[src/rtl/fetch_stage_pkg.sv]
`timescale 1ns/1ps
`default_nettype none
// ============================================================================
// Module      : fetch_stage_pkg
// Description : Shared widths, default constants and the IF/ID record type
//               used by the instruction-fetch stage.
// Revision    : 1.0 - initial release
// ============================================================================
package fetch_stage_pkg;

   localparam int INST_ADDR_BUS = 32;
   localparam int INST_BUS      = 32;

   localparam logic [INST_ADDR_BUS-1:0] RESET_PC_DEFAULT = 32'h0000_0000;
   localparam logic [INST_BUS-1:0]      NOP_INST_DEFAULT = 32'h0000_0000;  // sll $0,$0,0
   localparam logic [INST_BUS-1:0]      ZERO_WORD        = 32'h0000_0000;

   // Contents of the IF/ID pipeline register
   typedef struct packed {
      logic [INST_ADDR_BUS-1:0] pc;
      logic [INST_BUS-1:0]      inst;
      logic                     valid;
      logic                     adel;
   } ifid_t;

   // Empty slot handed to decode on a stall bubble or flush
   function automatic ifid_t ifid_bubble(input logic [INST_BUS-1:0] nop);
      ifid_t b;
      b.pc    = ZERO_WORD;
      b.inst  = nop;
      b.valid = 1'b0;
      b.adel  = 1'b0;
      return b;
   endfunction

endpackage : fetch_stage_pkg
`default_nettype wire

[src/rtl/fetch_stage_if.sv]
`timescale 1ns/1ps
`default_nettype none
// ============================================================================
// Module      : fetch_stage_if
// Description : Bundle of all non-clock signals of the fetch stage.
//               master : the fetch stage (drives ROM ce/addr and IF/ID outputs)
//               slave  : the surroundings (hazard unit, ID redirect, ROM)
//   stall_if/stall_id/flush/new_pc/branch_flag/branch_target : control in
//   inst_ce/inst_addr/inst_data                              : ROM port
//   id_pc/id_inst/id_valid/id_adel                           : to decode
// Revision    : 1.0 - initial release
// ============================================================================
interface fetch_stage_if;
   import fetch_stage_pkg::*;

   logic                     stall_if;
   logic                     stall_id;
   logic                     flush;
   logic [INST_ADDR_BUS-1:0] new_pc;
   logic                     branch_flag;
   logic [INST_ADDR_BUS-1:0] branch_target;
   logic                     inst_ce;
   logic [INST_ADDR_BUS-1:0] inst_addr;
   logic [INST_BUS-1:0]      inst_data;
   logic [INST_ADDR_BUS-1:0] id_pc;
   logic [INST_BUS-1:0]      id_inst;
   logic                     id_valid;
   logic                     id_adel;

   modport master (
      input  stall_if, stall_id, flush, new_pc, branch_flag, branch_target, inst_data,
      output inst_ce, inst_addr, id_pc, id_inst, id_valid, id_adel
   );

   modport slave (
      output stall_if, stall_id, flush, new_pc, branch_flag, branch_target, inst_data,
      input  inst_ce, inst_addr, id_pc, id_inst, id_valid, id_adel
   );

endinterface : fetch_stage_if
`default_nettype wire

[src/rtl/fetch_stage_pc_reg.sv]
`timescale 1ns/1ps
`default_nettype none
// ============================================================================
// Module      : fetch_stage_pc_reg
// Description : Program counter, ROM chip enable and next-PC selection.
//   clk, rst              : clock, asynchronous active-high reset
//   flush, new_pc         : exception/eret redirect (highest priority)
//   stall_if              : hold the PC
//   branch_flag/_target   : taken branch/jump redirect from ID
//   inst_ce               : ROM chip enable (0 only in the edge after reset)
//   pc                    : current fetch address
// Revision    : 1.0 - initial release
// ============================================================================
module fetch_stage_pc_reg
   import fetch_stage_pkg::*;
#(
   parameter logic [INST_ADDR_BUS-1:0] RESET_PC = RESET_PC_DEFAULT
) (
   input  logic                     clk,
   input  logic                     rst,
   input  logic                     flush,
   input  logic [INST_ADDR_BUS-1:0] new_pc,
   input  logic                     stall_if,
   input  logic                     branch_flag,
   input  logic [INST_ADDR_BUS-1:0] branch_target,
   output logic                     inst_ce,
   output logic [INST_ADDR_BUS-1:0] pc
);

   logic                     ce_q, ce_d;
   logic [INST_ADDR_BUS-1:0] pc_q, pc_d;

   always_comb begin
      // Once armed, the enable never drops again until the next reset
      ce_d = 1'b1;
      pc_d = pc_q;
      if (!ce_q) begin
         // First edge out of reset: RESET_PC is the first address fetched
         pc_d = RESET_PC;
      end else if (flush) begin
         pc_d = new_pc;
      end else if (stall_if) begin
         // A branch presented during a stall is dropped; ID re-presents it
         pc_d = pc_q;
      end else if (branch_flag) begin
         pc_d = branch_target;
      end else begin
         // Plain 32-bit increment; 0xFFFF_FFFC wraps silently to zero
         pc_d = pc_q + INST_ADDR_BUS'(4);
      end
   end

   always_ff @(posedge clk or posedge rst) begin
      if (rst) begin
         ce_q <= 1'b0;
         pc_q <= RESET_PC;
      end else begin
         ce_q <= ce_d;
         pc_q <= pc_d;
      end
   end

   assign inst_ce = ce_q;
   assign pc      = pc_q;

endmodule : fetch_stage_pc_reg
`default_nettype wire

[src/rtl/fetch_stage.sv]
`timescale 1ns/1ps
`default_nettype none
// ============================================================================
// Module      : fetch_stage
// Description : MIPS instruction-fetch stage. Presents the PC to a
//               combinational instruction ROM and captures the returned word
//               into the IF/ID register, handling stalls, branch redirect
//               (with delay slot), flush and misaligned-fetch marking.
//   clk, rst : clock, asynchronous active-high reset
//   bus      : fetch_stage_if.master (control in, ROM port, IF/ID out)
// Revision    : 1.0 - initial release
// ============================================================================
module fetch_stage
   import fetch_stage_pkg::*;
#(
   parameter logic [INST_ADDR_BUS-1:0] RESET_PC = RESET_PC_DEFAULT,
   parameter logic [INST_BUS-1:0]      NOP_INST = NOP_INST_DEFAULT
) (
   input  logic          clk,
   input  logic          rst,
   fetch_stage_if.master bus
);

   logic                     inst_ce;
   logic [INST_ADDR_BUS-1:0] pc;
   logic                     misaligned;
   ifid_t                    ifid_q, ifid_d;

   fetch_stage_pc_reg #(
      .RESET_PC (RESET_PC)
   ) u_pc_reg (
      .clk           (clk),
      .rst           (rst),
      .flush         (bus.flush),
      .new_pc        (bus.new_pc),
      .stall_if      (bus.stall_if),
      .branch_flag   (bus.branch_flag),
      .branch_target (bus.branch_target),
      .inst_ce       (inst_ce),
      .pc            (pc)
   );

   // No gating by ce: the ROM itself returns zero while disabled
   assign bus.inst_ce   = inst_ce;
   assign bus.inst_addr = pc;

   assign misaligned = |pc[1:0];

   always_comb begin
      ifid_d = ifid_q;
      if (!inst_ce || bus.flush) begin
         ifid_d = ifid_bubble(NOP_INST);
      end else if (bus.stall_id) begin
         ifid_d = ifid_q;
      end else if (bus.stall_if) begin
         // Decode moves on but fetch is held: hand decode an empty slot
         ifid_d = ifid_bubble(NOP_INST);
      end else begin
         ifid_d.pc    = pc;
         // A misaligned word is never executed; decode only sees the AdEL mark
         ifid_d.inst  = misaligned ? NOP_INST : bus.inst_data;
         ifid_d.valid = 1'b1;
         ifid_d.adel  = misaligned;
      end
   end

   always_ff @(posedge clk or posedge rst) begin
      if (rst) begin
         ifid_q <= ifid_bubble(NOP_INST);
      end else begin
         ifid_q <= ifid_d;
      end
   end

   assign bus.id_pc    = ifid_q.pc;
   assign bus.id_inst  = ifid_q.inst;
   assign bus.id_valid = ifid_q.valid;
   assign bus.id_adel  = ifid_q.adel;

endmodule : fetch_stage
`default_nettype wire

[src/flat_wrapper.sv]
// flat-port wrapper written by rule: the top's interface ports become plain ports
module fetch_stage_flat import fetch_stage_pkg::*;
#(
   parameter logic [INST_ADDR_BUS-1:0] RESET_PC = RESET_PC_DEFAULT,
   parameter logic [INST_BUS-1:0]      NOP_INST = NOP_INST_DEFAULT
)
  (clk, rst, bus_stall_if, bus_stall_id, bus_flush, bus_new_pc, bus_branch_flag, bus_branch_target, bus_inst_data, bus_inst_ce, bus_inst_addr, bus_id_pc, bus_id_inst, bus_id_valid, bus_id_adel);
  fetch_stage_if bus_i ();
  input  logic clk;
  input  logic rst;
  input wire logic [$bits(bus_i.stall_if)-1:0] bus_stall_if;
  input wire logic [$bits(bus_i.stall_id)-1:0] bus_stall_id;
  input wire logic [$bits(bus_i.flush)-1:0] bus_flush;
  input wire logic [$bits(bus_i.new_pc)-1:0] bus_new_pc;
  input wire logic [$bits(bus_i.branch_flag)-1:0] bus_branch_flag;
  input wire logic [$bits(bus_i.branch_target)-1:0] bus_branch_target;
  input wire logic [$bits(bus_i.inst_data)-1:0] bus_inst_data;
  output wire logic [$bits(bus_i.inst_ce)-1:0] bus_inst_ce;
  output wire logic [$bits(bus_i.inst_addr)-1:0] bus_inst_addr;
  output wire logic [$bits(bus_i.id_pc)-1:0] bus_id_pc;
  output wire logic [$bits(bus_i.id_inst)-1:0] bus_id_inst;
  output wire logic [$bits(bus_i.id_valid)-1:0] bus_id_valid;
  output wire logic [$bits(bus_i.id_adel)-1:0] bus_id_adel;
  assign bus_i.stall_if = bus_stall_if;
  assign bus_i.stall_id = bus_stall_id;
  assign bus_i.flush = bus_flush;
  assign bus_i.new_pc = bus_new_pc;
  assign bus_i.branch_flag = bus_branch_flag;
  assign bus_i.branch_target = bus_branch_target;
  assign bus_i.inst_data = bus_inst_data;
  assign bus_inst_ce = bus_i.inst_ce;
  assign bus_inst_addr = bus_i.inst_addr;
  assign bus_id_pc = bus_i.id_pc;
  assign bus_id_inst = bus_i.id_inst;
  assign bus_id_valid = bus_i.id_valid;
  assign bus_id_adel = bus_i.id_adel;
  fetch_stage #(.RESET_PC(RESET_PC), .NOP_INST(NOP_INST)) u_core (.clk(clk), .rst(rst), .bus(bus_i));
endmodule
[config.mk]
export PLATFORM = ihp-sg13g2
export DESIGN_NAME = fetch_stage_flat
export DESIGN_NICKNAME = d
export VERILOG_FILES = /design/src/rtl/fetch_stage_pkg.sv /design/src/rtl/fetch_stage_if.sv /design/src/rtl/fetch_stage_pc_reg.sv /design/src/rtl/fetch_stage.sv /design/src/flat_wrapper.sv
export SDC_FILE = /design/constraint.sdc
export NUM_CORES = 1
export LEC_CHECK = 0
export ABC_AREA = 1
export BUFFER_PORTS_ARGS = -buffer_cell sg13g2_buf_4
export CORE_UTILIZATION = 46
export CTS_BUF_LIST = sg13g2_buf_16
export CTS_CLUSTER_SIZE = 6
export DETAILED_ROUTE_END_ITERATION = 6
export PLACE_DENSITY = 0.79
export SLEW_MARGIN = 20
export SYNTH_ARGS = -nofsm -noshare
export SYNTH_HDL_FRONTEND = slang
export SYNTH_SLANG_ARGS = --single-unit
[constraint.sdc]
create_clock -name clk -period 2.6 [get_ports clk]
set_clock_uncertainty 0.15 [all_clocks]
set_input_delay 0.13 -clock clk [delete_from_list [all_inputs] [get_ports clk]]
set_output_delay 0.13 -clock clk [all_outputs]
set_load 0.1 [all_outputs]
Word-level counts from Yosys, hierarchy flattened
Index checks and enable logic that the tools add are counted.
{ "totals": {"ff_bits": 99, "inputBits": 102, "output_inout_bits": 99, "elab_cells": 20} }
{ "op_classes": {"addsub": 1, "eq_ne": 2, "muxes": 8, "n_reduce_logical": 3} }
{ "ops": {"columns": ["cell", "n"], "rows": [
  ["$mux W66", 3],
  ["$mux W32", 5],
  ["$add A32 B3 Y32 const B", 1],
  ["$ne A3 B3 Y1 const B", 1],
  ["$ne A2 B1 Y1 const B", 1],
  ["$reduce_or A2 Y1", 1],
  ["$logic_not A1 Y1", 1],
  ["$logic_or A1 B1 Y1", 1]
]} }

Depth between registers and ports, before layout
Gate-level depths: netlist (run 1).
{ "depth": {"depth_word": 5, "ltp_mapped": 17, "ltp_nobuf": 17} }

Hierarchy
From an unflattened synthesis (run 1), not the netlist that was laid out.
{ "unflattened": {"cells_unflattened": 698, "hier_area_um2": 10092.9} }
{ "modules_own_cells": {"columns": ["mod", "n_inst", "cells_per_inst", "area_per_inst_um2", "seq_area_each_um2"], "rows": [
  ["fetch_stage", 1, 371, 5933.1, 3233.3],
  ["fetch_stage_pc_reg", 1, 327, 4159.8, 1616.6]
]} }

Least setup slack after synthesis (run 1)
Ideal clock, no wire load.
{ "synth_timing": {"path_type": "register -> register", "start": "register u_core.u_pc_reg.pc_q[3] (netlist: u_core.u_pc_reg.pc[3])", "end": "register u_core.u_pc_reg.pc_q[29] (netlist: u_core.u_pc_reg.pc[29])", "setup_ns": 0.125, "arrival_ns": 2.798, "t_required_ns": 2.325, "slack_ns": -0.473, "path_stages_with_launch": 15, "n_path_buf": 0, "synth_period_minus_slack_ns": 3.073, "path_cell_list": "dfrbpq_1 > nand3_1 > nor3_2 > nand4_1 > nor3_2 > nand4_1 > nor3_2 > nand4_1 > nor3_2 > nand4_1 > nor3_2 > nand2_2 > xnor2_1 > o21ai_1 > a21oi_1"} }
{ "synth_between": {"elab_chain_cells": 5} }
{ "synth_rtl": {"columns": ["item", "line_no", "source"], "rows": [
  ["from (decl)", "fetch_stage_pc_reg.sv:31", "logic [INST_ADDR_BUS-1:0] pc_q, pc_d;"],
  ["from (signal assigned)", "fetch_stage_pc_reg.sv:59", "pc_q <= pc_d;"],
  ["$add A32 B3 Y32", "fetch_stage_pc_reg.sv:49", "pc_d = pc_q + INST_ADDR_BUS'(4);"],
  ["$mux W32", "fetch_stage_pc_reg.sv:45", "end else if (branch_flag) begin"],
  ["$mux W32", "fetch_stage_pc_reg.sv:42", "end else if (stall_if) begin"],
  ["$mux W32", "fetch_stage_pc_reg.sv:40", "end else if (flush) begin"],
  ["$mux W32", "fetch_stage_pc_reg.sv:37", "if (!ce_q) begin"]
]} }
No other way between the ends. The select of a mux whose other input is x is not followed.
A chain may end at the register's enable or synchronous reset.

Worst setup path in the final report (run 1)
{ "layout_timing": {"start": "register u_core.u_pc_reg.pc_q[3] (netlist: u_core.u_pc_reg.pc[3])", "end": "register u_core.u_pc_reg.pc_q[27] (netlist: u_core.u_pc_reg.pc[27])"} }
The elaborated chain is that of the path after synthesis.

==> metrics, run 1 <==
global-route wire length before repair 38900 um; CP endpoint kind flop; H-tree depth 4; DRT Metal2 WL 13100 um; Max rail drop VDD 4.46 mV; wire length on Metal4 933 um; endpoints failing setup 0; CTS tree done; Min Clock Period, post-route 2.57 ns; die span in x 174 um; Worst-Margin Slew 0.393 ns; Avg WL per Cell 28.0 um; synthesized cell area 0.00890 mm^2; sequential area share after synthesis 54.5%; DRC Markers 0; HPWL after detailed placement 19000 um; Crit-path slowest cell nor3_2; Final Hold Violating Endpoints 0; Sink Count 99; Slew Limit Fails 0; count of nets after finishing 1000; RePlAce Congestion 0.587; kind of critical path flop to flop; syn_area_per_cell 15.2 um^2; area of the core 0.0189 mm^2; gr ovfl total 0; worst skew pair latency 0.21 ns; Clock Root Buffer buf_16; Hold WC Path Type input port to flop; tap cells 0; flops & latches, synth 99; Initial Utilization 47.2%; reg2reg start u_core.u_pc_reg.pc[3]$_DFFE_PP0P_; share of the synthesized area in the top cell type 54.5%; Synth cell types 25; Max Clock Freq 389 MHz; Antenna Violating Nets Remaining 0; Max-slew headroom 84.3%; Total Die Area 0.0303 mm^2; Post-Place Cells 817; die height 174 um; hold path start bus_new_pc[12]; Post-Syn Nets 688; clock-pin slew on the worst setup and hold paths 0.03 ns; CP peak stage delay 0.23 ns; commonest non-fill, non-tap cell in the layout buf_4; status finished with violations; detailed-route via count 5247; Leak 457 nW; CTS buffer count 17; share of layout cells above drive strength 1 25.4%; initial antenna violation count 0; Iter 0 DRT Violations 334; Pwr Density 314 mW/mm^2; Yosys warning count 1; period utilisation layout 98.8%; critical path cell sequence nand3_1, nor3_2, nand4_1, nor3_2, nand4_1, nor3_2, nand4_1, nor3_2, nand4_1, buf_2, nor2_2, nand2_2, nand2_1, nand2_1, nand2_2, nand3_1, o21ai_1; final cell count without fillers 909; commonest non-fill, non-tap cells in the layout 200 x buf_4, 105 x o21ai_1, 103 x nand2_1; CP Data Required Time 2.53 ns; final WL 25500 um; vias per cell 5.77; failing checks max-fanout violations; Startpoint Class flop; Metal3 WL 11400 um; RSZ-0062 raised after global routing yes; CTS Buffer Depth 2; TNS Setup 0 ns; Port Buffers 200; boundary pin count 201; largest area contributor in the netlist dfrbpq_1; First-pass DRT Iterations 4; Syn Inst Count 586; max-cap viol count 0; crit path DAT 2.50 ns; number of global-route vias before repair 5383; CP max FO 7; synthesis-to-finish area growth 54.9%; Area contributors post-synth dfrbpq_1 54%, o21ai_1 11%, nand2_1 8.5%; pin count of the biggest net entering global routing 17; pins over their fanout limit 1; Worst Setup SP u_core.u_pc_reg.pc[3]$_DFFE_PP0P_; GRT Total Usage 11.2%; diode count 0; standard-cell rows 36
state kept, by name, summed over array words and instances, names as in the netlist:
name                     cells
u_core.bus.id_inst          32
u_core.u_pc_reg.pc          32
u_core.u_pc_reg.inst_ce      1
u_core.bus.id_pc            32
u_core.bus.id_valid          1
u_core.bus.id_adel           1
cells in the mapped netlist, drive strengths merged:
cell type	number
nand2	106
o21ai	105
dfrbpq	99
inv	67
nand3	46
a21oi	43
buf	36
nand2b	21
nor2	18
a22oi	13
a21o	9
nand4	6
nor3	6
xnor2	5
a221oi	1
and2	1
and3	1
nor2b	1
tiehi	1
xor2	1
per-layer routing:
layer	global-route usage [%]	up-vias	share of wire [%]
Metal1	-	2662	-
Metal2	28.7	2440	51
Metal3	17.4	143	45
Metal4	0.209	2	3.7
Metal5	0	-	0.098
report_power, final:
group / internal [mW] / total [mW] / switching, mW
Sequential: 2.15 / 2.19 / 0.0414
Combinational: 0.252 / 0.709 / 0.457
Clock: 0.959 / 1.42 / 0.464
metrics by stage:
stage / hold slack (ns) / setup WS, ns / instance area [um^2] / utilization, % / power [mW]
6_report: 0.0249 / 0.0321 / 13800 / 73.0 / 4.32
5_1_grt: 0.0103 / -0.222 / 13800 / 73.0 / 4.44
4_1_cts: 0.00241 / 0.00341 / 13700 / 72.6 / 4.32
3_5_place_dp: 0.138 / -0.0152 / 12000 / 63.7 / 2.86
3_3_place_gp: 0.132 / 0.0707 / 12000 / 63.7 / 2.85
2_1_floorplan: 0.0831 / -0.473 / 8900 / - / 2.61
critical path: cells and delay by family, from the launching register on:
kind	cells	cell delay, ns
AO/OA/AOI/OAI	1	0.05
buffers and inverters	1	0.12
flip-flops	1	0.18
AND/OR/NAND/NOR	15	1.92
final timing paths:
path                                                      end  slack (ns)  depth (start not counted)
hold reg to reg              u_core.bus.id_pc[24]$_DFFE_PP0P_        0.14                          2
min in group asynchronous  u_core.bus.id_inst[27]$_DFFE_PP0P_        0.11                          2
max in group asynchronous    u_core.bus.id_pc[10]$_DFFE_PP0P_        1.48                          5
hold / removal             u_core.u_pc_reg.pc[12]$_DFFE_PP0P_        0.02                          4
setup / recovery           u_core.u_pc_reg.pc[27]$_DFFE_PP0P_        0.03                         17
setup reg to reg           u_core.u_pc_reg.pc[27]$_DFFE_PP0P_        0.03                         17
cells by family (layout without fill, tap and decap cells):
logic type | count (synthesis) | after routing | synth area share (%)
and+or+nand+nor | 206 | 206 | 19.2
xor gates and xnor gates | 6 | 6 | 0.978
other | 1 | 1 | 0.0815
buffers and inverters | 103 | 426 | 7.13
DFF | 99 | 99 | 54.5
AOI/OAI and AO/OA | 171 | 171 | 18.1
timing repair:
action / 4_1_cts / 5_1_grt
hold endpoints to repair: 51 / 0
setup buffers: 1 / 10
pin swaps: 1 / 10
setup endpoints to repair: 4 / 8
gates resized for setup: 0 / 3
hold buffers: 51 / 0
cell type report:
| type | count | area [um^2] |
|---|---|---|
| inverter | 67 | 365 |
| tie | 1 | 7.26 |
| sequential | 99 | 4850 |
| timing repair buffer | 329 | 4310 |
| multi-input combinational | 383 | 3410 |
| fill | 804 | 5090 |
| clock inverter | 13 | 70.8 |
| clock buffer | 17 | 771 |
Note: power is estimated with default switching activity, not from simulation.
==> run 2, diff against run 1 <==
--- a/config.mk
+++ b/config.mk
@@ -7,11 +7,10 @@
 export LEC_CHECK = 0
 export ABC_AREA = 1
 export BUFFER_PORTS_ARGS = -buffer_cell sg13g2_buf_4
-export CORE_UTILIZATION = 46
+export CORE_UTILIZATION = 35
 export CTS_BUF_LIST = sg13g2_buf_16
 export CTS_CLUSTER_SIZE = 6
 export DETAILED_ROUTE_END_ITERATION = 6
-export PLACE_DENSITY = 0.79
 export SLEW_MARGIN = 20
 export SYNTH_ARGS = -nofsm -noshare
 export SYNTH_HDL_FRONTEND = slang
==> constraint.sdc (replaced) <==
create_clock -name clk -period 3.3 [get_ports clk]
set_clock_uncertainty 0.15 [all_clocks]
set_input_delay 0.165 -clock clk [delete_from_list [all_inputs] [get_ports clk]]
set_output_delay 0.165 -clock clk [all_outputs]
set_load 0.1 [all_outputs]
==> run 2 against run 1 <==
  * The run still ends with max-fanout violations unresolved
  * Cell count fell by 3.5%
  * Fmax fell by 14%
  * Routed wire length decreased by 2.3%
  * Critical endpoint is now u_core.u_pc_reg.pc[29]$_DFFE_PP0P_
==> metrics, run 2 (synthesized netlist as in run 1, its figures left out) <==
pins over their fanout limit 1; period utilisation layout 90.7%; Initial Utilization 36.2%; TNS Setup 0 ns; flop-to-flop setup slack 0.31 ns; hold path start bus_new_pc[10]; CP max FO 7; max-cap viol count 0; CTS buffer count 17; Sink Count 99; global-route wire length before repair 37700 um; HPWL after detailed placement 19600 um; Max Clock Freq 334 MHz; Antenna Violating Nets Remaining 0; Leak 814 nW; r2r endpoint u_core.u_pc_reg.pc[29]$_DFFE_PP0P_; RSZ-0062 raised after global routing no; failing checks max-fanout violations; commonest non-fill, non-tap cells in the layout 200 x buf_4, 105 x o21ai_1, 104 x nand2_1; standard-cell rows 41; design area 0.0134 mm^2; commonest non-fill, non-tap cell in the layout buf_4; boundary pin count 201; CTS Buffer Depth 2; status finished with violations; vias per cell 5.67; CP Data Required Time 3.24 ns; H-tree depth 4; Final Hold Violating Endpoints 0; Power Total 3.39 mW; pin count of the biggest net entering global routing 17; die span in x 194 um; gr ovfl total 0; diode count 0; Iter 0 DRT Violations 226; placed instance area 0.0120 mm^2; share of layout cells above drive strength 1 26.0%; count of nets after finishing 968; worst skew pair latency 0.22 ns; Slew Limit Fails 0; GRT Total Usage 8.70%; number of global-route vias before repair 5330; area of the core 0.0246 mm^2; Startpoint Class flop; Worst-Margin Slew 0.415 ns; CTS tree done; Worst Hold Depth 3; Pwr Density 253 mW/mm^2; Min Clock Period, post-route 2.99 ns; Hold WC Path Type input port to flop; Max-slew headroom 83.5%; clock-pin slew on the worst setup and hold paths 0.03 ns; WHS 0.0147 ns; RePlAce Congestion 0.578; die height 194 um; end point of the critical path u_core.u_pc_reg.pc[29]$_DFFE_PP0P_; Port Buffers 200; CP endpoint kind flop; reg2reg start u_core.u_pc_reg.pc[2]$_DFFE_PP0P_; Total Die Area 0.0378 mm^2; final WL 24900 um; cts repair resizes 0; First-pass DRT Iterations 4; Max rail drop VDD 4.06 mV; Worst Setup SP u_core.u_pc_reg.pc[2]$_DFFE_PP0P_; Layout Utilization 54.4%; kind of critical path flop to flop; detailed-route via count 4969; DRC Markers 0; synthesis-to-finish area growth 50.4%; endpoints failing setup 0; Reg2Reg Depth 16; tap cells 0; initial antenna violation count 0; Avg WL per Cell 28.4 um; crit path DAT 2.94 ns; Clock Root Buffer buf_16
## run 2: changes by cell type in the layout (fill, tap and decap cells not counted), sizes merged
cell	change
buf	-15
dlygate4sd3	-17
## run 2: critical path: stages (launching register included)
cell,delay (ns)
dfrbpq_1,0.25
nand3_1,0.24
nor3_2,0.21
nand4_1,0.15
buf_2,0.13
nor3_2,0.16
nand4_1,0.18
nor3_2,0.16
nand4_1,0.24
nor3_2,0.25
nand4_1,0.15
buf_2,0.12
nor3_2,0.11
nand2_2,0.08
xnor2_1,0.10
o21ai_1,0.10
a21oi_1,0.08
## run 2: through the flow
step                std cells  worst slack, ns
finish                    877            0.306
global route              877           0.0430
CTS                       874            0.216
detailed placement        810            0.232
global placement          810            0.413
floorplan                 586            0.227
## run 2: worst min-delay path by stage
| stage | slack (ns) | endpoint |
|---|---|---|
| 3_5_place_dp | 0.13 | u_core.bus.id_pc[22]$_DFFE_PP0P_ |
| 3_3_place_gp | 0.13 | u_core.bus.id_inst[3]$_DFFE_PP0P_ |
| 2_1_floorplan | 0.12 | u_core.bus.id_inst[12]$_DFFE_PP0P_ |
| 5_1_grt | 0.006 | u_core.u_pc_reg.pc[11]$_DFFE_PP0P_ |
| 4_1_cts | 0.0006 | u_core.u_pc_reg.pc[9]$_DFFE_PP0P_ |
| 6_report | 0.01 | u_core.u_pc_reg.pc[10]$_DFFE_PP0P_ |
## run 2: area by class of cell
cell class	instances	area, um^2
repair buffers	297	3920
fillers	1364	11200
clock buffers	17	771
tie cells	1	7.26
inverters	67	365
multi-input cells	383	3410
clock inverters	13	70.8
flip-flops and latches	99	4850
## run 2: routing by layer
metal | GRT usage (%) | wire (um)
Metal3 | 14.4 | 11600
Metal5 | 0 | 44
Metal2 | 21.1 | 12800
Metal4 | 0.0232 | 391
## run 2: repair_timing
| action | in CTS | in global routing |
|---|---|---|
| endpoints found under the setup margin | 0 | 6 |
| hold buffers | 34 | 0 |
| setup buffers | 0 | 3 |
| hold endpoints to repair | 34 | 0 |
## run 2: power by group
part | internal (mW) | total, mW | switching (mW)
Clock | 0.755 | 1.12 | 0.369
Combinational | 0.186 | 0.536 | 0.350
Sequential | 1.69 | 1.73 | 0.0347
Total | 2.63 | 3.39 | 0.753
==> run 3, diff against run 2 <==
--- a/config.mk
+++ b/config.mk
@@ -5,7 +5,6 @@
 export SDC_FILE = /design/constraint.sdc
 export NUM_CORES = 1
 export LEC_CHECK = 0
-export ABC_AREA = 1
 export BUFFER_PORTS_ARGS = -buffer_cell sg13g2_buf_4
 export CORE_UTILIZATION = 35
 export CTS_BUF_LIST = sg13g2_buf_16
==> run 3 against run 2 <==
  * The flow still finishes with violations (max-fanout violations)
  * Sequential power hardly changed
  * Register-to-register slack better by 1.1 ns
  * Setup slack better by 1.1 ns
  * Cell count is 0.34% lower
  * Fmax is 59% higher
  * Area after synthesis is 4.1% higher
  * Synthesized cell count is 0.34% higher
  * Clock power hardly changed
  * Clock-buffer cell count stayed put
  * Hold slack worse by 0.0079 ns
  * Die area is 3.4% higher
  * Critical endpoint is now u_core.u_pc_reg.pc[24]$_DFFE_PP0P_
  * Largest cell class unchanged
  * Highest routed layer is now Metal4
==> metrics, run 3 <==
crit path DAT 1.81 ns; Port Buffers 200; flop-to-flop setup slack 1.42 ns; final WL 27200 um; commonest non-fill, non-tap cell in the layout buf_4; endpoints failing setup 0; critical path cell sequence nand4_1, nor3_1, buf_1, nand4_1, xor2_1, o21ai_1; initial antenna violation count 0; Synth cell types 30; global-route wire length before repair 40300 um; number of global-route vias before repair 5334; Syn Inst Count 588; CP Data Required Time 3.23 ns; switching portion of total power 20.6%; Leak 870 nW; Power Total 3.28 mW; area of the core 0.0258 mm^2; syn_area_per_cell 15.8 um^2; top_reg_cell synth dfrbpq_1; Final Hold Violating Endpoints 0; Sink Count 99; Startpoint Class flop; CTS tree done; Yosys warning count 1; CP max FO 8; Initial Utilization 36.0%; vias per cell 6.00; Int Pwr 2.60 mW; clock power share 34.3%; Comb pwr share 13.4%; Min Clock Period, post-route 1.88 ns; Hold WC Path Type input port to flop; sw power 0.677 mW; diode count 0; DP Worst Slack 1.44 ns; Iter 0 DRT Violations 324; TNS Setup 0 ns; Worst Path Buf+Inv 1; commonest non-fill, non-tap cells in the layout 200 x buf_4, 99 x dfrbpq_1, 94 x inv_1; Antenna Violating Nets Remaining 0; Area contributors post-synth dfrbpq_1 52%, a22oi_1 8.4%, inv_1 4.8%; status finished with violations; most common cell in the synthesized netlist dfrbpq_1; Layout Utilization 53.2%; Max-slew headroom 80.8%; cts repair resizes 0; flops & latches, synth 99; kind of critical path flop to flop; Post-Syn Nets 690; HPWL after detailed placement 21700 um; Max rail drop VDD 8.56 mV; Max Clock Freq 531 MHz; clock-pin slew on the worst setup and hold paths 0.03 ns; count of nets after finishing 965; Clock Root Buffer buf_16; DRC Markers 0; fin worst setup slack 1.42 ns; synthesis-to-finish area growth 47.8%; H-tree depth 4; largest area contributor in the netlist dfrbpq_1; GRT Total Usage 9.22%; Slew Limit Fails 0; Crit-path slowest cell nand4_1; period utilisation layout 57.1%; top post-synthesis cells by count 99 x dfrbpq_1, 81 x inv_1, 72 x a22oi_1; standard-cell rows 42; Avg WL per Cell 31.2 um; CP endpoint kind flop; sequential area share after synthesis 52.4%; First-pass DRT Iterations 4; Total Die Area 0.0391 mm^2; die span in x 198 um; tap cells 0; pins over their fanout limit 1; most frequent CP cell nand4_1; max-cap viol count 0; Top delay family on crit path simple AND/OR/NAND/NOR gates; CTS Buffer Depth 2; share of the synthesized area in the top cell type 52.4%; RSZ-0062 raised after global routing no; CP peak stage delay 0.40 ns; CTS buffer count 17; detailed-route via count 5243; boundary pin count 201; pin count of the biggest net entering global routing 17; Worst-Margin Slew 0.480 ns; die height 198 um; Pwr Density 240 mW/mm^2; Flop pwr share 52.3%; synthesized cell area 0.00927 mm^2; gr ovfl total 0; RePlAce Congestion 0.541; share of layout cells above drive strength 1 25.2%; failing checks max-fanout violations; worst skew pair latency 0.22 ns
==> run 3: layout make-up <==
| class | instances | area, um^2 |
|---|---|---|
| clock buffer | 17 | 771 |
| clock inverter | 13 | 70.8 |
| fill | 1422 | 12100 |
| inverter | 81 | 441 |
| multi-input combinational | 353 | 3460 |
| sequential | 99 | 4850 |
| tie | 1 | 7.26 |
| timing repair buffer | 310 | 4090 |
==> run 3: power by group through the flow <==
stage	Combinational, mW	Clock (mW)	Sequential, mW
floorplan	0.122	0	1.85
global placement	0.401	0	1.73
detailed placement	0.405	0	1.73
CTS	0.439	1.14	1.71
global route	0.463	1.19	1.72
finish	0.438	1.13	1.71
==> run 3: kinds of logic (layout without fill, tap and decap cells) <==
group                     Yosys count  count (layout)  synth area share, %
DFF                                99              99                 52.4
and+or+nand+nor                   181             181                 17.4
muxes                               5               5                0.979
other                               1               1               0.0783
xor gates and xnor gates           11              11                 1.72
AOI/OAI and AO/OA                 156             156                 17.2
buffers and inverters             135             421                 10.2
==> run 3: final timing paths <==
path,from,end,cells after the start
max,u_core.u_pc_reg.pc[3]$_DFFE_PP0P_,u_core.u_pc_reg.pc[24]$_DFFE_PP0P_,6
min,bus_inst_data[20],u_core.bus.id_inst[20]$_DFFE_PP0P_,3
max reg2reg,u_core.u_pc_reg.pc[3]$_DFFE_PP0P_,u_core.u_pc_reg.pc[24]$_DFFE_PP0P_,6
min reg2reg,u_core.bus.id_adel$_DFFE_PP0P_,u_core.bus.id_adel$_DFFE_PP0P_,2
max in group asynchronous,rst,u_core.bus.id_inst[23]$_DFFE_PP0P_,6
min in group asynchronous,rst,u_core.bus.id_inst[9]$_DFFE_PP0P_,2
==> run 3: repair_timing <==
item | 4_1_cts | 5_1_grt
hold buffers | 43 | 0
setup buffers | 0 | 0
endpoints found under the setup margin | 0 | 0
endpoints found under the hold margin | 43 | 0
==> run 3: per-layer routing <==
metal	vias to the layer above	wire, um	share of wire (%)	global-route usage [%]
Metal1	2653	-	-	-
Metal2	2439	13900	51	22.8
Metal3	151	12400	46	14.6
Metal4	0	987	3.6	0.284
Metal5	-	0	0	0
==> run 3: tightest hold or removal path, stage by stage <==
cell     delay, ns
buf_4         0.06
a22oi_1       0.07
inv_1         0.04
==> run 3: metrics by stage <==
step | instance area [um^2] | hold WS, ns | std cells
final | 13700 | 0.00676 | 874
after CTS | 13700 | 0.00314 | 874
after global routing | 13700 | 0.00860 | 874
after floorplan | 9270 | 0.111 | 588
after detailed placement | 12100 | 0.129 | 801
after global placement | 12100 | 0.127 | 801
